--- src/rtl/mem_byte_access_unit.sv ---
// Memory-stage load/store responder: serializes byte/half/word accesses onto a
// byte-wide memory port (big-endian) and returns sign/zero-extended load data.
module mem_byte_access_unit #(
    parameter int ADDR_W = 32
) (
    input  logic              clk,
    input  logic              rst_n,
    input  logic              req_valid,
    input  logic              req_write,
    input  logic [2:0]        req_op,
    input  logic              req_unsigned,
    input  logic [ADDR_W-1:0] req_addr,
    input  logic [31:0]       req_wdata,
    output logic              busy,
    output logic              done,
    output logic              misalign,
    output logic [31:0]       rdata,
    output logic              mem_en,
    output logic              mem_we,
    output logic [ADDR_W-1:0] mem_addr,
    output logic [7:0]        mem_wdata,
    input  logic [7:0]        mem_rdata,
    input  logic              mem_ready
);

    typedef enum logic [1:0] {IDLE, XFER, DONE} state_t;

    state_t              state_q, state_d;
    logic                write_q, write_d;
    logic                uns_q, uns_d;
    logic                reject_q, reject_d;
    logic [1:0]          last_q, last_d;
    logic [1:0]          k_q, k_d;
    logic [31:0]         wdata_q, wdata_d;
    logic [23:0]         asm_q, asm_d;
    logic [31:0]         rdata_q, rdata_d;
    logic                mem_en_q, mem_en_d;
    logic                mem_we_q, mem_we_d;
    logic [ADDR_W-1:0]   mem_addr_q, mem_addr_d;
    logic [7:0]          mem_wdata_q, mem_wdata_d;

    logic                req_ok;
    logic [1:0]          req_last;
    logic [1:0]          k_next;

    function automatic logic [7:0] pick_byte(input logic [31:0] w, input logic [1:0] idx);
        case (idx)
            2'd0:    pick_byte = w[7:0];
            2'd1:    pick_byte = w[15:8];
            2'd2:    pick_byte = w[23:16];
            default: pick_byte = w[31:24];
        endcase
    endfunction

    // last is N-1: 0 = byte, 1 = halfword, 3 = word
    function automatic logic [31:0] extend(input logic [31:0] raw, input logic [1:0] last,
                                           input logic uns);
        case (last)
            2'd0:    extend = uns ? {24'd0, raw[7:0]}  : {{24{raw[7]}}, raw[7:0]};
            2'd1:    extend = uns ? {16'd0, raw[15:0]} : {{16{raw[15]}}, raw[15:0]};
            default: extend = raw;
        endcase
    endfunction

    always_comb begin
        req_ok   = 1'b0;
        req_last = 2'd0;
        case (req_op)
            3'b001: begin req_ok = 1'b1;                   req_last = 2'd0; end
            3'b010: begin req_ok = ~req_addr[0];           req_last = 2'd1; end
            3'b100: begin req_ok = (req_addr[1:0] == 2'b00); req_last = 2'd3; end
            default: begin req_ok = 1'b0;                  req_last = 2'd0; end
        endcase
    end

    always_comb begin
        state_d     = state_q;
        write_d     = write_q;
        uns_d       = uns_q;
        reject_d    = reject_q;
        last_d      = last_q;
        k_d         = k_q;
        wdata_d     = wdata_q;
        asm_d       = asm_q;
        rdata_d     = rdata_q;
        mem_en_d    = mem_en_q;
        mem_we_d    = mem_we_q;
        mem_addr_d  = mem_addr_q;
        mem_wdata_d = mem_wdata_q;
        k_next      = k_q + 2'd1;

        case (state_q)
            IDLE: begin
                if (req_valid) begin
                    write_d  = req_write;
                    uns_d    = req_unsigned;
                    wdata_d  = req_wdata;
                    last_d   = req_last;
                    k_d      = 2'd0;
                    asm_d    = 24'd0;
                    reject_d = ~req_ok;
                    if (req_ok) begin
                        state_d     = XFER;
                        mem_en_d    = 1'b1;
                        mem_we_d    = req_write;
                        mem_addr_d  = req_addr;
                        mem_wdata_d = pick_byte(req_wdata, req_last);
                    end else begin
                        state_d = DONE;
                    end
                end
            end
            XFER: begin
                if (mem_ready) begin
                    asm_d = {asm_q[15:0], mem_rdata};
                    if (k_q == last_q) begin
                        state_d  = DONE;
                        mem_en_d = 1'b0;
                        mem_we_d = 1'b0;
                        if (!write_q)
                            rdata_d = extend({asm_q, mem_rdata}, last_q, uns_q);
                    end else begin
                        // Bytes go out most-significant first.
                        k_d         = k_next;
                        mem_addr_d  = mem_addr_q + ADDR_W'(1);
                        mem_wdata_d = pick_byte(wdata_q, last_q - k_next);
                    end
                end
            end
            default: begin
                state_d = IDLE;
            end
        endcase
    end

    always_ff @(posedge clk or negedge rst_n) begin
        if (!rst_n) begin
            state_q     <= IDLE;
            write_q     <= 1'b0;
            uns_q       <= 1'b0;
            reject_q    <= 1'b0;
            last_q      <= 2'd0;
            k_q         <= 2'd0;
            wdata_q     <= 32'd0;
            asm_q       <= 24'd0;
            rdata_q     <= 32'd0;
            mem_en_q    <= 1'b0;
            mem_we_q    <= 1'b0;
            mem_addr_q  <= '0;
            mem_wdata_q <= 8'd0;
        end else begin
            state_q     <= state_d;
            write_q     <= write_d;
            uns_q       <= uns_d;
            reject_q    <= reject_d;
            last_q      <= last_d;
            k_q         <= k_d;
            wdata_q     <= wdata_d;
            asm_q       <= asm_d;
            rdata_q     <= rdata_d;
            mem_en_q    <= mem_en_d;
            mem_we_q    <= mem_we_d;
            mem_addr_q  <= mem_addr_d;
            mem_wdata_q <= mem_wdata_d;
        end
    end

    assign busy      = (state_q != IDLE);
    assign done      = (state_q == DONE);
    assign misalign  = (state_q == DONE) && reject_q;
    assign rdata     = rdata_q;
    assign mem_en    = mem_en_q;
    assign mem_we    = mem_we_q;
    assign mem_addr  = mem_addr_q;
    assign mem_wdata = mem_wdata_q;

endmodule

--- config.mk ---
export PLATFORM = asap7
export DESIGN_NAME = mem_byte_access_unit
export DESIGN_NICKNAME = d
export VERILOG_FILES = /design/src/rtl/mem_byte_access_unit.sv
export SDC_FILE = /design/constraint.sdc
export NUM_CORES = 1
export LEC_CHECK = 0
export ABC_AREA = 1
export CAP_MARGIN = 40
export CORE_MARGIN = 2
export CORE_UTILIZATION = 39
export CORNER = WC
export CTS_BUF_LIST = BUFx2_ASAP7_75t_R
export CTS_CLUSTER_SIZE = 28
export DETAILED_ROUTE_END_ITERATION = 8
export DONT_BUFFER_PORTS = 1
export GPL_ROUTABILITY_DRIVEN = 0
export PLACE_DENSITY_LB_ADDON = 0.15
export SLEW_MARGIN = 0
export SYNTH_ARGS = -nofsm -noshare
export SYNTH_HDL_FRONTEND = slang
export SYNTH_SLANG_ARGS = --single-unit
--- constraint.sdc ---
# times in ps, capacitances in fF
create_clock -name clk -period 740 [get_ports clk]
set_clock_uncertainty 10 [all_clocks]
set_input_delay 111 -clock clk [delete_from_list [all_inputs] [get_ports clk]]
set_output_delay 111 -clock clk [all_outputs]
set_load 1 [all_outputs]
# == After elaboration in Yosys (flattened, before gate mapping) ==
# Cells that the tools add are included.
# classes
n_mux,37
n_bitwise,3
n_addsub,3
eq_ne,16
n_reduce_logical,15
# ops
cell,n
$mux W32,6
$pmux W32 S2,2
$mux W24,2
$pmux W24 S2,1
$pmux W8 S3,2
$add A32 B1 Y32 const B,1
$mux W8,4
$pmux W8 S2,1
$mux W2,7
$pmux W2 S2,3
$logic_not A2 Y1,5
$ne A2 B2 Y1 const B,5
$reduce_and A5 Y1,2
$eq A2 B1 Y1 const B,4
$reduce_and A4 Y1,2
$eq A2 B2 Y1 const B,3
$mux W1,6
$reduce_and A3 Y1,2
$pmux W1 S2,2
$reduce_bool A2 Y1,2
$eq A3 B1 Y1 const B,1
$eq A3 B2 Y1 const B,1
$eq A3 B3 Y1 const B,1
$not A1 Y1,3
other kinds (6),6
# word_totals
ff_bits,139
output_inout_bits,77
word_cells,87
inputBits,81

# == Logic depth before layout (Yosys ltp) ==
# Gate-level depths: netlist (run 1).
# logic_depth
ltp_word,7
mapped_depth,11
depth_no_buf,9

# == Worst setup path after synthesis (run 1) ==
# Ideal clock, no wire load.
# synth_path
kind,input -> register
from,in req_op[0]
to,reg mem_addr_q[17] (netlist: mem_addr[17])
slack_ps,251.8
required_ps,692.2
arrival_time_ps,440.3
setup_ps,37.8
n_path_buf,1
path_stages,10
path_cell_list,INVx1 -> NAND3x2 -> INVx3 -> NOR2x1 -> INVx1 -> AOI21x1 -> AOI21x1 -> BUFx3 -> OAI21x1 -> OAI21x1
# synth_via
elab_chain_len,4
elab_cells_between_ends,6
# synth_rtl
item,line_no,text
from (decl),10,"input logic [2:0] req_op,"
"$eq A3 B3 Y1, or another cell as far along",68,case (req_op)
$pmux W1 S3 *,68,
$ne A2 B2 Y1 (no line) *,--,
$reduce_and A5 Y1 (no line) *,--,
to (signal assigned),163,mem_addr_q <= mem_addr_d;
to (decl),39,"logic [ADDR_W-1:0] mem_addr_q, mem_addr_d;"
# Every way passes the cells marked *; elsewhere a longest branch is shown, timed or not.
# A chain may end at the register's enable or synchronous reset.

# == Worst setup path in the final report (run 1) ==
# layout_path
from,reg state_q[1]
to,reg rdata_q[26] (netlist: rdata[26])
# layout_via
elab_chain_len,2
# layout_rtl
item,line_no,text
from (decl),28,"state_t state_q, state_d;"
from (signal assigned),152,state_q <= state_d;
$eq A2 B1 Y1,92,case (state_q)
$reduce_and A4 Y1 (no line),--,
to (signal assigned),160,rdata_q <= rdata_d;
to (decl),36,"logic [31:0] rdata_q, rdata_d;"
# No other way between the ends.

==> results.json, run 1 <==
{
  "firstDrtPassIters": 4,
  "drv_slew": 0,
  "wire_per_inst_um": 2.24,
  "io_buffers": 0,
  "grt_start_max_net_pins": 140,
  "placedCellCount": 1162,
  "grt_usage_pct": 7.66,
  "clock_sinks": 139,
  "fp.dieH_um": 21.7,
  "yosysWarnings": 1,
  "viasPerCell": 6.58,
  "synth_cell_types": 33,
  "routed_wl_mm": 3.04,
  "hp-start": "req_addr[26]",
  "power_density_nw_per_um2": 5500,
  "synth_fa_ha_area_share_pct": 0,
  "grt_overflow": 0,
  "critPathCaptureType": "flip-flop",
  "setup.worst_path.class": "flip-flop to flip-flop",
  "synth_seq_cells": 139,
  "std_cell_rows": 65,
  "drive_gt1_share_pct": 23.4,
  "worstMarginPinSlew_ps": 246,
  "synth_seq_area_share_pct": 42.9,
  "clock_latency_ps": 132,
  "cp_max_fo": 34,
  "root_buffer": "BUFx2",
  "syn2layout_area_growth_pct": 19.1,
  "dp_hpwl_mm": 2.16,
  "wl_m2_mm": 1.20,
  "synth_common_cells": "NOR2x1 (140), DFFASRHQNx1 (139), INVx1 (137)",
  "slew_headroom_pct": 23.2,
  "worstPathRequired_ps": 857,
  "syn_area_per_cell_um2": 0.133,
  "netlist_top_cells_area": "DFFASRHQNx1 (43%), NOR2x1 (10%), NAND2x1 (8.4%)",
  "cts_tree": "built",
  "drc": 0,
  "synth_top_area_share_pct": 42.9,
  "synth_area_leader_cell": "DFFASRHQNx1",
  "clock_path_buffers": 2,
  "synth_compound_area_share_pct": 22.6,
  "final_nets": 1301,
  "vias": 8960,
  "cts_buffers": 17,
  "grt_pass1_wl_mm": 4.61,
  "holdCritPathClass": "input port to flip-flop",
  "core_um2": 310,
  "yosys.area_share.simple_pct": 25.2,
  "synthesis.area_um2": 123,
  "leakagePower_uw": 1.31,
  "finalSetupViolations": 0,
  "finalNonFillerCells": 1361,
  "hold_viol_final": 0,
  "dr_wl_m3_mm": 1.45,
  "critPathLaunch": "state_q[1]$_DFFE_PN0P_",
  "synth_comb_area_leader": "simple AND/OR/NAND/NOR gates",
  "ios": 158,
  "tns_ps": 0,
  "yosys_most_used_dff": "DFFASRHQNx1",
  "post-route-period-util_pct": 78.4,
  "arrival_ps": 697,
  "start_util_pct": 39.6,
  "synth_xor_area_share_pct": 1.44,
  "synth.most_common_cell": "NOR2x1",
  "synth-async-reset-ratio_pct": 100,
  "rsz0062_at_grt": "no",
  "postRouteAntennaNets": 0,
  "peakVddDrop_mv": 1.76,
  "clk_pin_slew_ps": 66,
  "max-cap-violations": 0,
  "period_minus_slack_ps": 580,
  "fp.dieW_um": 21.7,
  "fmax_mhz": 1720,
  "diodes": 0,
  "grt_pass1_vias": 8170,
  "critPathLaunchType": "flip-flop",
  "wl_m4_um": 274,
  "syn-instance-count": 925,
  "cts_max_level": 4,
  "die_area_um2": 472,
  "status": "finished clean",
  "drt_iter0_markers": 147,
  "regToRegStartpoint": "state_q[1]$_DFFE_PN0P_"
}
## cell families after synthesis
logic type / Yosys count
compound gates: 260
other cells: 1
flops: 139
xor+xnor: 11
buf+inv: 182
simple gates: 332
## what timing repair did
item,in CTS,in global routing
setup buffers,0,0
setup endpoints to repair,0,0
hold buffers,137,30
endpoints found under the hold margin,228,54
## worst max-delay path, stage by stage (launching register included)
cell         delay, ps
DFFASRHQNx1        154
NAND2x2             57
NOR2x2              31
BUFx2               68
AND3x1              53
INVx2               54
BUFx6f              73
NOR2x1              32
AO21x1              36
## cell type report
type	count	area, um2
multi-input cells	603	60.4
fillers	1697	164
well taps	130	3.79
tie cells	139	6.08
clock buffers	18	1.31
flip-flops and latches	139	52.7
clock inverters	12	1.37
repair buffers	179	14.2
inverters	141	6.28
## per-stage QoR
| step | setup slack, ps | hold slack, ps | area (um2) | utilization [%] | power (uW) |
|---|---|---|---|---|---|
| after floorplan | 252 | 69.4 | 129 | - | 623 |
| after global placement | 167 | 72.5 | 130 | 42.1 | 670 |
| after detailed placement | 154 | 72.3 | 130 | 42.1 | 672 |
| after CTS | 154 | 3.22 | 143 | 46.2 | 806 |
| after global routing | 131 | 0.466 | 146 | 47.2 | 843 |
| final | 160 | 13.0 | 146 | 47.2 | 803 |
## final timing paths
| check | slack [ps] | to | cells after the start |
|---|---|---|---|
| min | 13 | mem_addr[26]$_DFFE_PN0P_ | 4 |
| min reg2reg | 73 | mem_we$_DFFE_PN0P_ | 1 |
| max reg2reg | 160 | rdata[26]$_DFFE_PN0P_ | 8 |
| max in group asynchronous | 541 | mem_addr[13]$_DFFE_PN0P_ | 5 |
| max | 160 | rdata[26]$_DFFE_PN0P_ | 8 |
| min in group asynchronous | 31 | rdata[30]$_DFFE_PN0P_ | 4 |
## flip-flops by register name (all words and copies together), names as in the netlist
name       count
wdata_q       32
mem_we         1
last_q         2
uns_q          1
state_q        2
rdata         32
mem_addr      32
mem_en         1
reject_q       1
k_q            2
write_q        1
mem_wdata      8
asm_q         24
## per-layer routing
layer	part of all wire (%)	up-vias	GRT usage, %
M4	9.0	108	3.16
M2	39	5031	17.0
M5	3.9	2	2.22
M6	0	2	0
M7	0	-	0
M1	-	3388	-
M3	48	429	15.1
## placed cells by master, fill, tap and decap left out
cell / synthesis / routed
AND2x2: 22 / 22
AND3x1: 15 / 15
AND3x2: 1 / 1
AND4x1: 1 / 1
AO21x1: 91 / 91
AO22x1: 26 / 26
AOI211x1: 1 / 1
AOI21x1: 23 / 23
AOI221x1: 1 / 1
BUFx2: 32 / 188
BUFx24: 0 / 2
BUFx3: 6 / 1
BUFx5: 0 / 2
BUFx6f: 2 / 3
BUFx8: 0 / 1
CKINVDCx6p67: 0 / 1
DFFASRHQNx1: 139 / 139
INVx1: 137 / 136
INVx2: 2 / 2
INVx3: 2 / 6
INVx4: 0 / 4
INVx5: 0 / 1
INVx6: 0 / 3
NAND2x1: 118 / 118
NAND2x2: 1 / 1
NAND3x1: 11 / 11
NAND3x2: 1 / 1
NOR2x1: 140 / 140
NOR2x2: 2 / 2
NOR3x1: 9 / 9
OA21x2: 32 / 32
OAI21x1: 85 / 85
OAI22x1: 1 / 1
OR2x2: 4 / 4
OR3x1: 6 / 6
OR4x1: 1 / 1
TIEHIx1: 1 / 139
XNOR2x2: 3 / 3
XOR2x2: 8 / 8
## report_power, final
group / switching, uW / leakage (uW) / internal [uW]
Clock: 70.0 / 0.0363 / 27.4
Combinational: 219 / 0.971 / 163
Sequential: 62.5 / 0.302 / 259
Total: 352 / 1.31 / 450
Note: power is estimated with default switching activity, not from simulation.
==> run 2, diff against run 1 <==
==> constraint.sdc (replaced) <==
# times in ps, capacitances in fF
create_clock -name clk -period 495 [get_ports clk]
set_clock_uncertainty 10 [all_clocks]
set_input_delay 74.25 -clock clk [delete_from_list [all_inputs] [get_ports clk]]
set_output_delay 74.25 -clock clk [all_outputs]
set_load 1 [all_outputs]
==> results.json, run 2 (synthesis gave the netlist of run 1 again) <==
{
  "ios": 158,
  "leakagePower_uw": 1.45,
  "arrival_ps": 571,
  "layout_commonest_cell": "BUFx2",
  "switching_share_pct": 43.5,
  "drive_gt1_share_pct": 31.7,
  "drc": 0,
  "grt_pass1_vias": 8886,
  "std_cell_rows": 65,
  "cts_max_level": 4,
  "slew_headroom_pct": 4.79,
  "fmax_mhz": 2080,
  "firstDrtPassIters": 3,
  "path_depth": 9,
  "diodes": 0,
  "postRouteAntennaNets": 0,
  "fp.dieW_um": 21.7,
  "placedCellCount": 1191,
  "grt_usage_pct": 7.96,
  "max-cap-violations": 0,
  "final_nets": 1449,
  "clock_sinks": 139,
  "reg2reg_depth": 9,
  "grt_pass1_wl_mm": 4.84,
  "post-route-period-util_pct": 97.3,
  "critPathLaunchType": "flip-flop",
  "cts_buffers": 17,
  "clkPwrFrac_pct": 11.9,
  "worstPathRequired_ps": 584,
  "slowest_delay_ps": 129,
  "power_density_nw_per_um2": 7870,
  "worstMarginPinSlew_ps": 305,
  "peakVddDrop_mv": 2.25,
  "period_minus_slack_ps": 481,
  "comb_power_share_pct": 49.8,
  "rsz0062_at_grt": "yes",
  "routed_wl_mm": 3.17,
  "critPathBufInv": 2,
  "crit_chain": "INVx3 -> NAND2x2 -> NOR2x2 -> NOR2x2 -> AO21x1 -> AOI21x1 -> BUFx3 -> OAI21x1 -> OAI21x1",
  "die_area_um2": 472,
  "finalSetupViolations": 0,
  "p_seq_share_pct": 38.3,
  "cts_tree": "built",
  "crit_slowest_cell": "DFFASRHQNx1",
  "syn2layout_area_growth_pct": 27.8,
  "final_cell_mix": "BUFx2 (333), NOR2x1 (140), DFFASRHQNx1 (139), TIEHIx1 (139), INVx1 (136)",
  "io_buffers": 0,
  "wire_per_inst_um": 2.10,
  "grt_overflow": 0,
  "cp_max_fo": 12,
  "setup.worst_path.class": "flip-flop to flip-flop",
  "dp_hpwl_mm": 2.20,
  "viasPerCell": 6.38,
  "drt_iter0_markers": 126,
  "grt_start_max_net_pins": 90,
  "status": "finished clean",
  "drv_slew": 0,
  "root_buffer": "BUFx2",
  "hold_viol_final": 0,
  "final_core_util_pct": 50.6,
  "clock_path_buffers": 2,
  "vias": 9623,
  "fp.dieH_um": 21.7,
  "clk_pin_slew_ps": 67,
  "internal_power_uw": 696,
  "critPathCaptureType": "flip-flop",
  "clock_latency_ps": 131,
  "holdCritPathClass": "input port to flip-flop",
  "crit_family": "compound AO/OA/AOI/OAI gates",
  "holdPathStages": 5,
  "power.switching_uw": 537,
  "finalNonFillerCells": 1509,
  "core_um2": 310,
  "start_util_pct": 39.6
}
[run 2: timing repair]
action	in CTS	in global routing
hold endpoints to repair	235	49
setup endpoints to repair	0	35
hold buffers	245	43
setup buffers	0	0
[run 2: per-stage QoR]
step,setup WS [ps],power (uW),setup TNS [ps],cell area (um2),hold WS (ps)
after floorplan,12.1,931,0,129,36.0
after global placement,24.7,1020,0,133,40.6
after detailed placement,18.8,1020,0,133,40.5
after CTS,1.82,1240,0,153,-0.659
after global routing,-5.79,1300,-30.6,157,0.323
final,13.6,1230,0,157,12.0
[run 2: path summary, 6_finish.rpt]
path / start / end / slack (ps)
worst max-delay path: state_q[0]$_DFFE_PN0P_ / mem_addr[15]$_DFFE_PN0P_ / 14
worst min-delay path: req_addr[25] / mem_addr[25]$_DFFE_PN0P_ / 12
max in group asynchronous: rst_n / mem_addr[21]$_DFFE_PN0P_ / 286
worst min register to register: mem_en$_DFFE_PN0P_ / mem_en$_DFFE_PN0P_ / 76
min in group asynchronous: rst_n / rdata[11]$_DFFE_PN0P_ / 35
worst max register to register: state_q[0]$_DFFE_PN0P_ / mem_addr[15]$_DFFE_PN0P_ / 14
[run 2: final cells by class]
| type | instances | area, um2 |
|---|---|---|
| Timing Repair Buffer | 327 | 24.6 |
| Inverter | 141 | 6.28 |
| Clock buffer | 18 | 1.31 |
| Tie cell | 139 | 6.08 |
| Clock inverter | 12 | 1.56 |
| Multi-Input combinational cell | 603 | 60.5 |
| Sequential cell | 139 | 52.7 |
| Tap cell | 130 | 3.79 |
| Fill cell | 1653 | 153 |
[run 2: power by group through the flow]
stage | Combinational (uW) | Clock [uW] | Sequential, uW
2_1_floorplan | 458 | 0 | 473
3_3_place_gp | 537 | 0 | 479
3_5_place_dp | 539 | 0 | 479
4_1_cts | 614 | 150 | 472
5_1_grt | 657 | 158 | 481
6_report | 615 | 146 | 472
[run 2: routing by layer]
| metal | up-vias | routed length [um] | part of all wire (%) | GRT usage (%) |
|---|---|---|---|---|
| M7 | - | 0 | 0 | 0 |
| M5 | 0 | 123 | 3.9 | 2.39 |
| M4 | 112 | 289 | 9.1 | 2.90 |
| M2 | 5344 | 1220 | 38 | 17.6 |
| M3 | 483 | 1540 | 49 | 16.0 |
| M1 | 3684 | - | - | - |
| M6 | 0 | 0 | 0 | 0 |
[run 2: worst reg2reg max path: cells and delay by family, from the launching register on]
family          cells  stage delay (ps)
compound gates      4              148
flops               1              129
buf+inv             2               95
simple gates        3               71
==> run 3, diff against run 2 <==
--- a/config.mk
+++ b/config.mk
@@ -5,7 +5,6 @@
 export SDC_FILE = /design/constraint.sdc
 export NUM_CORES = 1
 export LEC_CHECK = 0
-export ABC_AREA = 1
 export CAP_MARGIN = 40
 export CORE_MARGIN = 2
 export CORE_UTILIZATION = 39
==> results.json, run 3 <==
{
  "status": "finished with violations",
  "violations": "negative setup slack",
  "final_nets": 1319,
  "synth_common_cells": "DFFASRHQNx1 (139), AO21x1 (102), INVx1 (98)",
  "setup.worst_path.class": "flip-flop to flip-flop",
  "multiInputGateArea_um2": 50.2,
  "routed_wl_mm": 3.08,
  "rsz0062_at_grt": "yes",
  "wire_per_inst_um": 2.24,
  "cts_max_level": 4,
  "syn_area_per_cell_um2": 0.144,
  "worst_slack_ps": -17.6,
  "critPathLaunchType": "flip-flop",
  "grt_overflow": 0,
  "grt_start_max_net_pins": 119,
  "worstMarginPinSlew_ps": 302,
  "synth_cell_types": 31,
  "synth.most_common_cell": "DFFASRHQNx1",
  "dr_wl_m3_mm": 1.51,
  "comb_power_share_pct": 55.2,
  "tns_ps": -63.4,
  "syn-instance-count": 773,
  "post-route-period-util_pct": 104,
  "drv_slew": 0,
  "leakagePower_uw": 1.42,
  "die_area_um2": 438,
  "grt_usage_pct": 8.15,
  "arrival_ps": 604,
  "cp_max_fo": 4,
  "synth_area_leader_cell": "DFFASRHQNx1",
  "placed_area_um2": 123,
  "fp.dieW_um": 20.9,
  "power.switching_uw": 607,
  "register_area_um2": 52.7,
  "start_util_pct": 39.6,
  "clock_latency_ps": 133,
  "switching_share_pct": 41.2,
  "core_um2": 282,
  "internal_power_uw": 866,
  "root_buffer": "BUFx2",
  "period_minus_slack_ps": 513,
  "clock_path_buffers": 2,
  "grt_pass1_wl_mm": 4.58,
  "yosys_most_used_dff": "DFFASRHQNx1",
  "design_area_um2": 148,
  "io_buffers": 0,
  "top_layer": "M5",
  "whs_ps": 3.32,
  "grt_pass1_vias": 8597,
  "yosysWarnings": 1,
  "clock_sinks": 139,
  "finalSetupViolations": 9,
  "viasPerCell": 6.94,
  "synthesis.area_um2": 112,
  "synth_top_area_share_pct": 47.2,
  "slew_headroom_pct": 5.60,
  "fmax_mhz": 1950,
  "drc": 0,
  "power_density_nw_per_um2": 9930,
  "syn2layout_area_growth_pct": 33.0,
  "ios": 158,
  "clkPwrFrac_pct": 10.5,
  "critPathCaptureType": "flip-flop",
  "wl_m2_mm": 1.11,
  "cts_tree": "built",
  "std_cell_rows": 62,
  "fill_cells": 1501,
  "p_seq_share_pct": 34.3,
  "drt_iter0_markers": 225,
  "dp_hpwl_mm": 2.05,
  "final_cell_mix": "BUFx2 (365), DFFASRHQNx1 (139), TIEHIx1 (139)",
  "postRouteAntennaNets": 0,
  "synth_seq_area_share_pct": 47.2,
  "max-cap-violations": 0,
  "fp.dieH_um": 20.9,
  "drive_gt1_share_pct": 43.4,
  "netlist_top_cells_area": "DFFASRHQNx1 (47%), AO21x1 (8.0%), BUFx2 (4.0%)",
  "synth-async-reset-ratio_pct": 100,
  "vias": 9543,
  "peakVddDrop_mv": 2.87,
  "hold_viol_final": 0,
  "wl_m4_um": 330,
  "diodes": 0,
  "final_core_util_pct": 52.7,
  "firstDrtPassIters": 4,
  "clk_pin_slew_ps": 65,
  "worstPathRequired_ps": 587,
  "holdCritPathClass": "input port to async pin",
  "synth_seq_cells": 139,
  "cts_buffers": 17,
  "layout_commonest_cell": "BUFx2"
}
run 3: changes by cell type after synthesis, sizes merged, moves of 18 or more:
| cell | delta |
|---|---|
| OA22 | +18 |
| OAI21 | -59 |
| NAND2 | -108 |
| INV | -43 |
| AND2 | +22 |
| BUF | +21 |
| OA211 | +26 |
| OAI22 | +28 |
| NOR2 | -101 |
run 3: critical path: stages (launching register included):
cell and delay [ps]:
DFFASRHQNx1 106, OR4x1 70, OR4x1 69, BUFx3 40, OR4x1 66, OR4x1 64, AO21x1 36, AOI22x1 22
run 3: path summary, 6_finish.rpt:
kind / cells after the start / to / slack, ps / startpoint
hold / removal: 3 / mem_addr[11]$_DFFE_PN0P_ / 3 / rst_n
setup / recovery: 7 / mem_addr[29]$_DFFE_PN0P_ / -18 / mem_addr[3]$_DFFE_PN0P_
max in group asynchronous: 4 / asm_q[3]$_DFFE_PN0P_ / 295 / rst_n
hold reg to reg: 1 / mem_wdata[4]$_DFFE_PN0P_ / 69 / mem_wdata[4]$_DFFE_PN0P_
setup reg to reg: 7 / mem_addr[29]$_DFFE_PN0P_ / -18 / mem_addr[3]$_DFFE_PN0P_
min in group clk: 4 / rdata[23]$_DFFE_PN0P_ / 9 / mem_ready
run 3: stage by stage:
step / total power, uW / cells / worst slack [ps]
CTS: 1460 / 1301 / -14.6
finish: 1470 / 1375 / -17.6
global placement: 1220 / 1046 / -12.2
detailed placement: 1220 / 1046 / -18.0
floorplan: 1100 / 911 / -70.1
global route: 1540 / 1375 / -26.6
run 3: final cells by class:
cell class / instances / share of cell area (%)
flip-flops and latches: 139 / 35.5
multi-input cells: 473 / 33.8
repair buffers: 370 / 18.9
tie cells: 139 / 4.09
inverters: 98 / 2.90
well taps: 124 / 2.43
clock inverters: 15 / 1.51
clock buffers: 17 / 0.835
run 3: power by group through the flow:
stage          combinational, uW  clock (uW)  sequential, uW
2_1_floorplan                592           0             510
3_3_place_gp                 708           0             512
5_1_grt                      860         166             514
6_report                     815         155             505
4_1_cts                      794         158             506
3_5_place_dp                 711           0             513
run 3: cells by family after synthesis:
logic type	Yosys count	share of synthesized area, %
AO/OA/AOI/OAI	313	31.6
buffers and inverters	160	7.90
AND/OR/NAND/NOR	157	12.8
flip-flops	139	47.2
XOR/XNOR	3	0.431
other	1	0.0392
run 3: routing by layer:
metal / GRT usage [%] / vias up
M1: - / 3497
M2: 17.7 / 5329
M3: 16.3 / 596
M4: 3.34 / 121
M5: 2.48 / 0
M6: 0 / 0
M7: 0 / -
run 3: what timing repair did:
action / in CTS / in global routing
setup buffers: 5 / 11
pin swaps: 9 / 5
hold buffers: 218 / 63
endpoints found under the setup margin: 13 / 27
hold endpoints to repair: 244 / 49
